File: src/rtl/matmul_stream_core.sv
// Streaming N x N matrix multiplier: loads A then B row-major, runs one MAC per
// cycle over (i, j, k), then drains C row-major over a valid/ready result port.
module matmul_stream_core #(
  parameter int N      = 3,
  parameter int DW     = 8,
  parameter int SIGNED = 0,
  localparam int CW    = 2 * DW + $clog2(N)
) (
  input  logic          clk,
  input  logic          rst_n,
  input  logic          clr,
  input  logic [DW-1:0] in_data,
  input  logic          in_valid,
  output logic          in_ready,
  output logic [CW-1:0] out_data,
  output logic          out_valid,
  input  logic          out_ready,
  output logic          done,
  output logic [1:0]    state_o
);

  // Handshake: a beat moves on the rising edge where valid && ready are both 1;
  // ready never depends on valid, and the result port holds data while stalled.

  localparam int KW = (N > 1) ? $clog2(N) : 1;
  localparam logic [KW-1:0] LAST = KW'(N - 1);

  typedef enum logic [1:0] {
    LOAD_A  = 2'd0,
    LOAD_B  = 2'd1,
    COMPUTE = 2'd2,
    DRAIN   = 2'd3
  } state_t;

  state_t state, state_nxt;

  logic [KW-1:0] ld_r, ld_c;
  logic [KW-1:0] ci, cj, ck;
  logic [KW-1:0] od_r, od_c;
  logic [CW-1:0] acc;
  logic          done_q;

  logic [DW-1:0] a_mem [N][N];
  logic [DW-1:0] b_mem [N][N];
  logic [CW-1:0] c_mem [N][N];

  logic          in_fire, out_fire;
  logic          ld_last, mac_last, od_last;
  logic [CW-1:0] prod, mac_sum;

  function automatic logic [CW-1:0] ext(input logic [DW-1:0] v);
    if (SIGNED != 0) return {{(CW-DW){v[DW-1]}}, v};
    else             return {{(CW-DW){1'b0}}, v};
  endfunction

  function automatic logic [KW-1:0] inc(input logic [KW-1:0] v);
    return (v == LAST) ? '0 : v + 1'b1;
  endfunction

  assign in_ready  = (state == LOAD_A) || (state == LOAD_B);
  assign out_valid = (state == DRAIN);
  assign in_fire   = in_valid && in_ready;
  assign out_fire  = out_valid && out_ready;
  assign ld_last   = (ld_r == LAST) && (ld_c == LAST);
  assign mac_last  = (ci == LAST) && (cj == LAST) && (ck == LAST);
  assign od_last   = (od_r == LAST) && (od_c == LAST);

  // Extension to CW before multiplying keeps the truncated product exact in
  // two's complement, so one multiplier serves both signed and unsigned.
  assign prod     = ext(a_mem[ci][ck]) * ext(b_mem[ck][cj]);
  assign mac_sum  = acc + prod;

  // C is fully written before DRAIN, so gating keeps X out of idle cycles.
  assign out_data = out_valid ? c_mem[od_r][od_c] : '0;
  assign done     = done_q;
  assign state_o  = state;

  always_ff @(posedge clk or negedge rst_n) begin
    if (!rst_n) state <= LOAD_A;
    else        state <= state_nxt;
  end

  always_comb begin
    state_nxt = state;
    case (state)
      LOAD_A:  if (in_fire && ld_last)   state_nxt = LOAD_B;
      LOAD_B:  if (in_fire && ld_last)   state_nxt = COMPUTE;
      COMPUTE: if (mac_last)             state_nxt = DRAIN;
      DRAIN:   if (out_fire && od_last)  state_nxt = LOAD_A;
      default:                           state_nxt = LOAD_A;
    endcase
    if (clr) state_nxt = LOAD_A;
  end

  always_ff @(posedge clk or negedge rst_n) begin
    if (!rst_n) begin
      ld_r   <= '0;
      ld_c   <= '0;
      ci     <= '0;
      cj     <= '0;
      ck     <= '0;
      od_r   <= '0;
      od_c   <= '0;
      acc    <= '0;
      done_q <= 1'b0;
    end else if (clr) begin
      ld_r   <= '0;
      ld_c   <= '0;
      ci     <= '0;
      cj     <= '0;
      ck     <= '0;
      od_r   <= '0;
      od_c   <= '0;
      acc    <= '0;
      done_q <= 1'b0;
    end else begin
      done_q <= out_fire && od_last;
      if (in_fire) begin
        ld_c <= inc(ld_c);
        if (ld_c == LAST) ld_r <= inc(ld_r);
      end
      if (state == COMPUTE) begin
        ck  <= inc(ck);
        acc <= (ck == LAST) ? '0 : mac_sum;
        if (ck == LAST) begin
          cj <= inc(cj);
          if (cj == LAST) ci <= inc(ci);
        end
      end
      if (out_fire) begin
        od_c <= inc(od_c);
        if (od_c == LAST) od_r <= inc(od_r);
      end
    end
  end

  // Operand and result storage carries no reset.
  always_ff @(posedge clk) begin
    if (!clr && in_fire && state == LOAD_A) a_mem[ld_r][ld_c] <= in_data;
    if (!clr && in_fire && state == LOAD_B) b_mem[ld_r][ld_c] <= in_data;
    if (!clr && state == COMPUTE && ck == LAST) c_mem[ci][cj] <= mac_sum;
  end

endmodule

File: config.mk
export PLATFORM = asap7
export DESIGN_NAME = matmul_stream_core
export DESIGN_NICKNAME = d
export VERILOG_FILES = /design/src/rtl/matmul_stream_core.sv
export SDC_FILE = /design/constraint.sdc
export NUM_CORES = 1
export LEC_CHECK = 0
export ABC_AREA = 1
export BUFFER_PORTS_ARGS = -buffer_cell BUFx4_ASAP7_75t_R
export CAP_MARGIN = 10
export CELL_PAD_IN_SITES_DETAIL_PLACEMENT = 2
export CELL_PAD_IN_SITES_GLOBAL_PLACEMENT = 2
export CORE_MARGIN = 1.5
export CORE_UTILIZATION = 46
export CORNER = TC
export DETAILED_ROUTE_END_ITERATION = 10
export GPL_TIMING_DRIVEN = 0
export PLACE_DENSITY = 0.92
export SYNTH_ARGS = -nofsm -noshare
export SYNTH_HDL_FRONTEND = slang
export SYNTH_SLANG_ARGS = --single-unit
File: constraint.sdc
# times in ps, capacitances in fF
create_clock -name clk -period 2330 [get_ports clk]
set_input_delay 233 -clock clk [delete_from_list [all_inputs] [get_ports clk]]
set_output_delay 233 -clock clk [all_outputs]
set_load 0.5 [all_outputs]
# After elaboration in Yosys (flattened, before gate mapping)
# Memories as Yosys holds them, arrays and structs flattened.
# Index checks and enable logic that the tools add are counted.
# classes
bitwise	4
n_mux	56
n_addsub	8
n_eq_ne	14
n_lt_le_gt_ge	6
mul	1
n_reduce_logical	30
# ops
operator	count
2-to-1 mux 18 bit	7
2-to-1 mux 2 bit	31
2-to-1 mux 54 bit	1
2-to-1 mux 24 bit	2
2-to-1 mux 8 bit	5
binary-select mux 18 bit (select 2 bit)	1
demux 18 bit (select 2 bit)	1
binary-select mux 8 bit (select 2 bit)	2
adder 18 x 16 -> 18 bit	1
equality test 2 bit (second input constant)	9
demux 8 bit (select 2 bit)	1
multiplier 8 x 8 -> 16 bit	1
logical AND 1 bit	15
adder 2 x 1 -> 2 bit (second input constant)	7
nonzero test 2 bit	7
greater-or-equal comparator 3 bit (second input constant)	4
NOT 2 -> 3 bit	4
case mux 2 bit (4 select lines)	1
< comparator 3 x 1 -> 1 bit (second input constant)	2
inequality test 3 x 2 -> 1 bit (second input constant)	2
inequality test 3 bit (second input constant)	2
AND reduction 2 bit	3
2-to-1 mux 1 bit	4
AND reduction 4 bit	1
5 further kinds	5
# word_totals
wordCells	132
out_inout_bits	23
mem_bits_rw	306
regBits	35
memories	3
# memory_table
name	words	width	read_ports	rd_clocked_by_memory_dff	write_ports	line	text
c_mem	3	54	1	0	1	45	logic [CW-1:0] c_mem [N][N];
a_mem	3	24	1	0	1	43	logic [DW-1:0] a_mem [N][N];
b_mem	3	24	1	0	1	44	logic [DW-1:0] b_mem [N][N];

# Longest topological paths before layout
# Gate-level depths: netlist of run 1.
# depth
ltp_word	9
ltp_mapped	30

# Worst setup path before layout of run 1
# Ideal clock, no wire load.
# synth_timing
path_type	reg-to-reg
start	register ci[1]
end	memory c_mem[2][35] in the netlist's numbering
arrival_ps	882.4
setup_ps	20.0
period_less_slack_ps	902.5
t_required_ps	2310.0
path_stages_with_launch	27
setup_slack_ps	1427.5
path_cell_list	DFFASRHQNx1 -> BUFx12f -> BUFx6f -> AND2x2 -> BUFx2 -> AO221x1 -> AO221x1 -> BUFx2 -> NAND2x1 -> FAx1 -> FAx1 -> INVx1 -> FAx1 -> NOR2x1 -> NAND2x1 -> OAI21x1 -> FAx1 -> INVx1 -> AO221x1 -> AO221x1 -> AO21x1 -> AO21x1 -> MAJx2 -> AOI22x1 -> XOR2x2 -> NOR2x1 -> AO21x1
# synth_between
elab_chain_cells	6
# synth_lines
item	line	text
start: declaration	38	logic [KW-1:0] ci, cj, ck;
start signal: assignment	127	if (cj == LAST) ci <= inc(ci);
memory read (3 x 24 bit)	-	
binary-select mux 8 bit (select 2 bit)	70	assign prod = ext(a_mem[ci][ck]) * ext(b_mem[ck][cj]);
2-to-1 mux 8 bit (not written as such) (2 in a row)	70	
multiplier 8 x 8 -> 16 bit	70	
adder 18 x 16 -> 18 bit	71	assign mac_sum = acc + prod;
end: declaration	45	
# Parallel ways exist; a longest one is shown, timed or not. The select of a mux whose other input is x is not followed.

# Worst setup path after layout of run 1
# Ends and elaborated chain as after synthesis.

==> results of run 1 <==
[kinds of logic after synthesis]
group / share of synthesized area
AND/OR/NAND/NOR: 0.229
XOR/XNOR: 0.0288
AO/OA/AOI/OAI: 0.257
flip-flops: 0.375
other: 0.000160
buffers and inverters: 0.0738
adder cells (fa/ha/maj): 0.0361
[per-layer routing]
layer / global-route usage / part of all wire / wire [µm]
M2: 0.263 / 0.36 / 2710
M3: 0.278 / 0.55 / 4110
M6: 0 / 0 / 0
M5: 0.0139 / 0.018 / 133
M7: 0 / 0 / 0
M4: 0.0123 / 0.065 / 485
[stage by stage]
step                      power, µW   util  hold WS (ps)  instances  instance area (µm²)
after floorplan                 436      -          59.7       2174                  274
after global placement          506  0.484          61.9       2381                  283
after detailed placement        513  0.484          62.5       2381                  283
after CTS                       650  0.499          62.4       2416                  292
after global routing            666  0.499          63.8       2416                  292
final                           650  0.499          63.7       2416                  292
[power breakdown]
part           switching, µW  total (µW)  internal [µW]
Combinational            224         326            102
Clock                   62.8         142           79.5
Sequential              5.59         182            176
[worst max-delay path: cells and delay by family, from the launching register on]
family                     cells  cell delay (ps)
and+or+nand+nor                5              131
AOI/OAI and AO/OA              9              272
DFF                            1               69
xor gates and xnor gates       1               52
adders and majority gates      5              322
buffers and inverters          6              172
[sequential cells by signal, indices dropped and copies added, names as in the netlist]
signal / cells
c_mem: 162
a_mem: 72
b_mem: 72
acc: 18
ci: 2
cj: 2
ck: 2
ld_c: 2
ld_r: 2
od_c: 2
od_r: 2
state_o: 2
done: 1
[cells in the mapped netlist]
master / number
AND2x2: 120
AND2x4: 1
AND3x1: 57
AND4x1: 7
AO21x1: 338
AO221x1: 23
AO32x1: 14
AOI211x1: 8
AOI21x1: 116
AOI22x1: 2
BUFx12f: 4
BUFx2: 120
BUFx3: 2
BUFx4f: 3
BUFx6f: 4
DFFASRHQNx1: 35
DFFHQNx1: 306
FAx1: 45
INVx1: 196
INVx2: 5
INVx3: 1
INVx4: 1
INVx5: 2
MAJx2: 5
NAND2x1: 114
NAND2x2: 8
NAND3x1: 2
NAND3x2: 6
NOR2x1: 307
NOR2x2: 6
NOR3x1: 3
NOR3x2: 2
OA211x2: 18
OA21x2: 82
OA22x2: 5
OAI21x1: 66
OAI22x1: 10
OR2x2: 20
OR3x1: 21
OR4x1: 5
TIEHIx1: 1
XNOR2x2: 6
XOR2x1: 1
XOR2x2: 42
[layout make-up]
| type | count | area (µm²) | share of cell area |
|---|---|---|---|
| Tie cell | 35 | 1.53 | 0.00525 |
| Clock buffer | 33 | 8.79 | 0.0302 |
| Clock inverter | 2 | 0.175 | 0.000600 |
| Sequential cell | 341 | 102 | 0.352 |
| Inverter | 205 | 9.23 | 0.0317 |
| Timing Repair Buffer | 29 | 2.96 | 0.0102 |
| Buffer | 133 | 10.9 | 0.0374 |
| Tap cell | 178 | 5.19 | 0.0178 |
| Multi-Input combinational cell | 1460 | 150 | 0.515 |
[cells in the final DEF (no fill, tap or decap), drive strengths merged, types with 10 or more instances in the layout]
cell type,synthesis,layout
OR3,21,21
DFFHQN,306,306
OA21,82,82
XOR2,43,43
OA211,18,18
AO32,14,14
TIEHI,1,35
AND3,57,57
NOR2,313,313
FA,45,45
AOI21,116,116
AO221,23,23
OAI22,10,10
BUF,133,195
OAI21,66,66
AND2,121,121
AO21,338,338
NAND2,122,122
DFFASRHQN,35,35
INV,205,207
OR2,20,20
[worst paths after layout]
kind | from | end | slack [ps] | cells after the start
hold / removal | acc[17] | acc[17] | 64 | 1
hold reg to reg | acc[17] | acc[17] | 64 | 1
max in group asynchronous | rst_n | od_c[1] | 2134 | 1
setup reg to reg | ci[1] | c_mem[2][35] | 1287 | 26
setup / recovery | ci[1] | c_mem[2][35] | 1287 | 26
min in group asynchronous | rst_n | acc[12] | 156 | 1
==> out/results.ini, run 1 <==
[status]
status=finished clean

[power_and_ir_drop]
vdd_drop_max_mv=2.24
total_leakage_power_uw=0.283
power_density_nw_per_um2=2230

[timing]
final-setup-viol-count=0
slew_headroom=0.601
period_minus_slack_ps=1043
drv_slew=0
tns_ps=0
fmaxAchievable_ghz=0.959
rsz0062_at_grt=no
worst_slack_ps=1287
finalCritPeriodShare=0.448
fin_worst_skew_ps=12.6
tightestPinTransition_ps=128
hold_violations=0

[final_layout]
areaGrowthSynthToFinish_pct=6.82
drive_gt1_frac=0.235
nFillCells=3741
final_nets=2283
diodes=0

[global_routing]
grt_start_max_net_pins=36
globalRouteOverflowTotal=0
grt_pass1_vias=18551
grt_usage=0.119
grt_pass1_wl_um=11000

[yosys]
synth_area_leaders=DFFHQNx1 33%, AO21x1 11%, NOR2x1 9.8%
postSynthAreaPerCell_um2=0.128
synth_top_cell_by_area=DFFHQNx1
syn_area_um2=273
synthCells=2140
seq_area_frac_synth=0.375
ys_types=44
synth_top_area_share=0.327
ys_warn_count=1
ys_ff_latch=341

[setup_path]
arrival_ps=1125
cp.required_ps=2412
cpMaxStageDelayCell=FAx1
max_stage_delay_ps=101
path_max_fanout=10
cp-start-kind=register
end_kind=register
worstSetupPathType=reg -> reg

[clocking]
htreeDepth=1
cts_hold_buf=0
cts_made_buffers=20
cts_resized=0
clkTransAtPathRegs_ps=18
cts.sinks=341
post-cts-setup-buffers=0
clockRootBuffer=BUFx8
cts_tree=built
clkLatencyLatePin_ps=94
clockBufferDepth=3

[floorplan]
row_count=89
start_util=0.467
die_x_um=27.4
die-area_um2=749
die_y_um=27.4
core_region_area_um2=584
io_pins=36

[place]
numPortBuffers=29
dpl_worst_slack_ps=1296
post-dp-hpwl_um=5580
gp_congestion=0.582

[detailed_routing]
routed_via_density=7.99
ant_nets=0
drt_iter0_drc=328
drc=0
wl_um=7440
post_drt_wl_per_cell_um=3.08
vias=19302
first_pass_iters=4

[min_path]
holdCritPathClass=reg -> reg

[job]
max_cap_violations=0

Power figures use the tool's default switching activity.
==> inputs of run 2 (changes only) <==
--- a/config.mk
+++ b/config.mk
@@ -5,17 +5,17 @@
 export SDC_FILE = /design/constraint.sdc
 export NUM_CORES = 1
 export LEC_CHECK = 0
-export ABC_AREA = 1
+export ABC_AREA = 0
 export BUFFER_PORTS_ARGS = -buffer_cell BUFx4_ASAP7_75t_R
 export CAP_MARGIN = 10
 export CELL_PAD_IN_SITES_DETAIL_PLACEMENT = 2
 export CELL_PAD_IN_SITES_GLOBAL_PLACEMENT = 2
 export CORE_MARGIN = 1.5
-export CORE_UTILIZATION = 46
+export CORE_UTILIZATION = 39
 export CORNER = TC
 export DETAILED_ROUTE_END_ITERATION = 10
 export GPL_TIMING_DRIVEN = 0
-export PLACE_DENSITY = 0.92
+export PLACE_DENSITY = 0.83
 export SYNTH_ARGS = -nofsm -noshare
 export SYNTH_HDL_FRONTEND = slang
 export SYNTH_SLANG_ARGS = --single-unit
==> constraint.sdc (replaced) <==
# times in ps, capacitances in fF
create_clock -name clk -period 880 [get_ports clk]
set_input_delay 88 -clock clk [delete_from_list [all_inputs] [get_ports clk]]
set_output_delay 88 -clock clk [all_outputs]
set_load 0.5 [all_outputs]
==> run 2 against run 1 <==
  * The run now ends with negative setup slack unresolved
  * Core utilization is 6.0 points lower
  * Wire length is 6.2% higher
  * Critical endpoint is now c_mem[2][17]
  * Critical path type unchanged
  * Final area is 6.2% higher
  * Sequential share of layout area is 2.1 points lower
  * Final cell count is 6.2% higher
==> out/results.ini, run 2 <==
[status]
status=finished with violations
violations=negative setup slack

[setup_path]
cpMostUsedCell=MAJx2
max_stage_delay_ps=65  ; -36 ps
cpMaxStageDelayCell=FAx1
cp.required_ps=952  ; -1459 ps
path_max_fanout=7  ; -3
cp-start-kind=register
arrival_ps=1153  ; +29 ps
end_kind=register
worstSetupPathType=reg -> reg
rr_worst_depth=32  ; +23%

[final_layout]
final_nets=2363  ; +3.5%
finish.utilization=0.440  ; -0.0596
diodes=0  ; unchanged
reg_top3=c_mem x162, a_mem x72, b_mem x72
final_common_cell=DFFHQNx1
largest_register=c_mem
drive_gt1_frac=0.389  ; +0.153
mostFrequentLayoutCells=306 x DFFHQNx1, 206 x NOR2x1, 190 x AO21x1
largest_reg_flops=162  ; unchanged
areaGrowthSynthToFinish_pct=11.5

[detailed_routing]
drt_iter0_drc=378  ; +15%
wl_um=7900  ; +6.2%
drc=0  ; unchanged
wl_m2_um=3060  ; +13%
top_layer=M5
vias=19981  ; +3.5%
routed-wl-m4_um=494  ; +1.9%
wl_m3_um=4240  ; +3.1%
first_pass_iters=6  ; +2
ant_nets=0  ; unchanged
routed_via_density=7.79  ; -2.5%
post_drt_wl_per_cell_um=3.08  ; about the same

[yosys]
yosysMostFrequentCell=DFFHQNx1
synth-simple-area-share=0.241  ; +0.0119
synth_top_cell_by_area=DFFHQNx1
synth_top_area_share=0.321  ; -0.00561
synth_area_leaders=DFFHQNx1 32%, NOR2x1 6.5%, AO21x1 6.0%
netlist_top_cells_count=306 x DFFHQNx1, 206 x NOR2x1, 190 x AO21x1
ys_ff_latch=341  ; unchanged
seq_area_frac_synth=0.369  ; -0.00645
ys_types=44  ; unchanged
yosys.area_share.adder=0.0411  ; +0.00505
ys_dominant_reg_cell=DFFHQNx1
synth_compound_area_frac=0.251  ; -0.00630
synthCells=2148  ; +0.37%
synth_comb_area_leader=compound AO/OA/AOI/OAI gates
postSynthAreaPerCell_um2=0.129  ; +1.4%
syn_area_um2=278  ; +1.7%
synth_xor_xnor_area_share=0.0318  ; +0.00292
ys_warn_count=1  ; unchanged
ys_async_sr_fraction=0.103  ; unchanged

[place]
gp_congestion=0.580  ; -0.50%
numPortBuffers=27  ; -6.9%
post-dp-hpwl_um=5750  ; +3.0%

[timing]
rsz0062_at_grt=yes
finalCritPeriodShare=1.23  ; +0.781
fmaxAchievable_ghz=0.925  ; -3.5%
final-setup-viol-count=91  ; +91
fin_worst_skew_ps=11.5  ; -1.09 ps
worst_slack_ps=-201  ; -1488 ps
drv_slew=0  ; unchanged
period_minus_slack_ps=1081  ; +38.1 ps
slew_headroom=0.601  ; about the same
hold_violations=0  ; unchanged
tightestPinTransition_ps=128  ; -0.0126 ps

[clocking]
clockRootBuffer=BUFx8
clkTransAtPathRegs_ps=17  ; -2 ps
htreeDepth=1  ; unchanged
cts.sinks=341  ; unchanged
clockBufferDepth=3  ; unchanged
cts_made_buffers=20  ; unchanged
clkLatencyLatePin_ps=94  ; about the same
cts_tree=built
cts_hold_buf=0  ; unchanged

[floorplan]
die_x_um=29.7  ; +8.5%
die_y_um=29.7  ; +8.5%
row_count=98  ; +10%
io_pins=36  ; unchanged
core_region_area_um2=704  ; +21%
die-area_um2=881  ; +18%
start_util=0.394  ; -0.0732

[job]
max_cap_violations=0  ; unchanged

[global_routing]
grt_pass1_vias=19199  ; +3.5%
grt_pass1_wl_um=11600  ; +5.1%
grt_start_max_net_pins=36  ; unchanged
grt_usage=0.104  ; -0.0147
globalRouteOverflowTotal=0  ; unchanged

[min_path]
holdCritPathClass=in -> async

-- run 2: final timing paths --
kind                               from            to  slack, ps
min in group clk             in_data[5]   b_mem[0][5]         35
max                               ci[0]  c_mem[2][17]       -201
min reg2reg                c_mem[2][29]  c_mem[2][29]         53
max reg2reg                       ci[0]  c_mem[2][17]       -201
min                               rst_n        acc[5]          7
max in group asynchronous         rst_n       od_r[1]        827
-- run 2: logic make-up (layout without fill, tap and decap cells) --
logic type | count (synthesis) | in the layout
adders and majority gates | 62 | 62
buffers and inverters | 309 | 442
xor gates and xnor gates | 55 | 59
and+or+nand+nor | 752 | 752
AOI/OAI and AO/OA | 628 | 628
other | 1 | 35
DFF | 341 | 341
-- run 2: timing repair --
item,CTS,global route
gates resized for setup,51,31
setup endpoints to repair,120,101
cloned,6,0
setup buffers,46,25
pin swaps,75,42
-- run 2: stage by stage --
step,area (µm²),setup WS (ps),std cells,hold slack [ps],setup TNS [ps]
final,310,-201,2565,6.78,-8987
after global routing,310,-234,2565,3.70,-11985
after CTS,306,-220,2542,4.80,-7448
after detailed placement,290,-293,2455,53.1,-13276
after global placement,290,-275,2455,51.2,-11417
after floorplan,280,-167,2182,50.0,-2889
-- run 2: layout make-up --
type,instances,area (µm²)
tie cells,35,1.53
multi-input cells,1501,159
fillers,4341,395
flip-flops and latches,341,102
clock inverters,4,0.583
plain buffers,158,13.9
well taps,246,7.17
clock buffers,32,8.21
repair buffers,99,10.4
inverters,149,6.71
-- run 2: worst max-delay path: cells and delay by family (launching register included) --
kind / cells / cell delay [ps]
flops: 1 / 60
simple gates: 7 / 178
buf+inv: 5 / 118
xor+xnor: 3 / 131
compound gates: 9 / 278
fa+ha+maj: 8 / 283
-- run 2: metal layers --
metal / vias up / track usage
M7: - / 0
M6: 0 / 0
M5: 0 / 0.0112
M4: 72 / 0.0129
M3: 813 / 0.238
M2: 11706 / 0.237
M1: 7390 / -
Power of run 2 is not shown: default switching activity piles up to over one toggle a cycle in this logic, so the estimate is an artifact.
==> inputs of run 3 (changes only) <==
--- a/config.mk
+++ b/config.mk
@@ -6,7 +6,8 @@
 export NUM_CORES = 1
 export LEC_CHECK = 0
 export ABC_AREA = 0
-export BUFFER_PORTS_ARGS = -buffer_cell BUFx4_ASAP7_75t_R
+export ABC_CLOCK_PERIOD_IN_PS = 880
+export BUFFER_PORTS_ARGS = -buffer_cell BUFx2_ASAP7_75t_R
 export CAP_MARGIN = 10
 export CELL_PAD_IN_SITES_DETAIL_PLACEMENT = 2
 export CELL_PAD_IN_SITES_GLOBAL_PLACEMENT = 2
==> run 3 against run 2 <==
  * The run still ends with negative setup slack unresolved
  * Flip-flop and latch count unchanged
  * Final area decreased by 0.67%
  * Fmax increased by 0.13%
  * Via count increased by 0.49%
  * Clock-buffer cell count decreased by 1
  * Global-route usage decreased by 0.12 points
  * First-iteration DRC count increased by 0.26%
  * Largest cell class unchanged
  * Highest routed layer unchanged
==> out/results.ini, run 3 (synthesis gave the netlist of run 2 again) <==
[detailed_routing]
first_pass_iters=5  ; -1
drc=0  ; unchanged
vias=20078  ; +0.49%
wl_um=7780  ; -1.5%
drt_iter0_drc=379  ; +0.26%
post_drt_wl_per_cell_um=3.04  ; -1.3%
ant_nets=0  ; unchanged
routed_via_density=7.84  ; +0.68%

[timing]
tightestPinTransition_ps=197  ; +69.8 ps
tns_ps=-7515  ; +1473 ps
hold_violations=0  ; unchanged
worst_slack_ps=-200  ; +1.42 ps
drv_slew=0  ; unchanged
period_minus_slack_ps=1080  ; -1.42 ps
fin_worst_skew_ps=11.3  ; -0.269 ps
finalCritPeriodShare=1.23  ; -0.00161
fmaxAchievable_ghz=0.926  ; +0.13%
rsz0062_at_grt=yes
final-setup-viol-count=80  ; -12%
slew_headroom=0.383  ; -0.218

[final_layout]
mostFrequentLayoutCells=306 x DFFHQNx1, 206 x NOR2x1, 190 x AO21x1
final_area_um2=308  ; -0.67%
final_nets=2361  ; -0.085%
diodes=0  ; unchanged
drive_gt1_frac=0.386  ; -0.00262
final_common_cell=DFFHQNx1
largest_reg_flops=162  ; unchanged
areaGrowthSynthToFinish_pct=10.8
largest_register=c_mem
final_cells=2560  ; -0.19%
nFillCells=4249  ; -2.1%
reg_top3=c_mem x162, a_mem x72, b_mem x72

[setup_path]
cp.required_ps=958  ; +5 ps
path_delay_family=adder cells
timing.rr.start=ci[1]
cpMostUsedCell=MAJx2
path_max_fanout=10  ; +3
arrival_ps=1157  ; +4 ps
crit_cells=30  ; -6.3%
worstSetupPathType=reg -> reg
crit_start=ci[1]
max_stage_delay_ps=76  ; +11 ps
cpMaxStageDelayCell=DFFASRHQNx1
crit_buf_inv=4  ; -1
end_kind=register
cp-start-kind=register
rr_worst_depth=30  ; -6.3%

[floorplan]
start_util=0.394  ; unchanged
io_pins=36  ; unchanged
core_region_area_um2=704  ; unchanged
die-area_um2=881  ; unchanged
die_x_um=29.7  ; unchanged
row_count=98  ; unchanged
die_y_um=29.7  ; unchanged

[job]
max_cap_violations=0  ; unchanged

[clocking]
clockRootBuffer=BUFx8
cts.sinks=341  ; unchanged
htreeDepth=1  ; unchanged
cts_tree=built
clkTransAtPathRegs_ps=17  ; about the same
clkLatencyLatePin_ps=94  ; about the same
cts_made_buffers=20  ; unchanged
clockBufferDepth=3  ; unchanged

[status]
violations=negative setup slack
status=finished with violations

[global_routing]
grt_usage=0.103  ; -0.00124
globalRouteOverflowTotal=0  ; unchanged
grt_pass1_wl_um=11500  ; -0.83%
grt_pass1_vias=19207  ; +0.042%
grt_start_max_net_pins=36  ; unchanged

[place]
dpl.cell_count=2455  ; unchanged
placed_cell_area_um2=290  ; -0.27%
gp_congestion=0.583  ; +0.67%
numPortBuffers=27  ; unchanged
post-dp-hpwl_um=5680  ; -1.2%

[min_path]
holdCritPathClass=in -> async

-- run 3: cell types whose count changed in the layout (fill, tap and decap cells not counted), sizes merged --
cell / change
XNOR2: +1
CKINVDC: -1
XOR2: -2
INV: -1
BUF: -2
-- run 3: worst reg2reg max path: cells and delay by family (launching register included) --
| kind | cells | stage delay [ps] |
|---|---|---|
| AND/OR/NAND/NOR | 7 | 197 |
| XOR/XNOR | 2 | 97 |
| adder cells (fa/ha/maj) | 9 | 337 |
| AO/OA/AOI/OAI | 8 | 259 |
| buffers and inverters | 4 | 99 |
| flip-flops | 1 | 76 |
-- run 3: final cells by class --
cell class | count | area (µm²) | share of cell area
plain buffers | 158 | 13.8 | 0.0447
clock buffers | 31 | 8.02 | 0.0261
clock inverters | 2 | 0.190 | 0.000616
inverters | 149 | 6.65 | 0.0216
multi-input cells | 1500 | 159 | 0.515
flip-flops and latches | 341 | 102 | 0.333
well taps | 246 | 7.17 | 0.0233
tie cells | 35 | 1.53 | 0.00498
repair buffers | 98 | 9.35 | 0.0304
-- run 3: final timing paths --
| check | to | slack, ps |
|---|---|---|
| min reg2reg | c_mem[2][27] | 52 |
| max | c_mem[2][53] | -200 |
| max in group asynchronous | od_c[1] | 803 |
| max reg2reg | c_mem[2][53] | -200 |
| min in group clk | b_mem[0][14] | 36 |
| min | acc[6] | 19 |
-- run 3: routing by layer --
metal,up-vias,wire length (µm),global-route usage
M2,11815,3000,0.232
M7,-,0,0
M1,7384,-,-
M4,58,507,0.0161
M6,0,0,0
M3,821,4200,0.236
M5,0,75,0.00819
-- run 3: through the flow --
stage	util	hold WS, ps	setup WS (ps)
after floorplan	-	50.0	-167
after global placement	0.411	51.2	-275
after detailed placement	0.411	51.9	-287
after CTS	0.432	19.3	-215
after global routing	0.437	17.2	-236
final	0.437	19.1	-200
-- run 3: repair_timing --
item / 4_1_cts / 5_1_grt
pin swaps: 71 / 36
hold buffers: 0 / 0
setup buffers: 43 / 29
resized for setup: 44 / 18
gates cloned: 3 / 0
endpoints found under the setup margin: 117 / 100
hold endpoints to repair: 0 / 0
Power of run 3 is left out for the same reason.
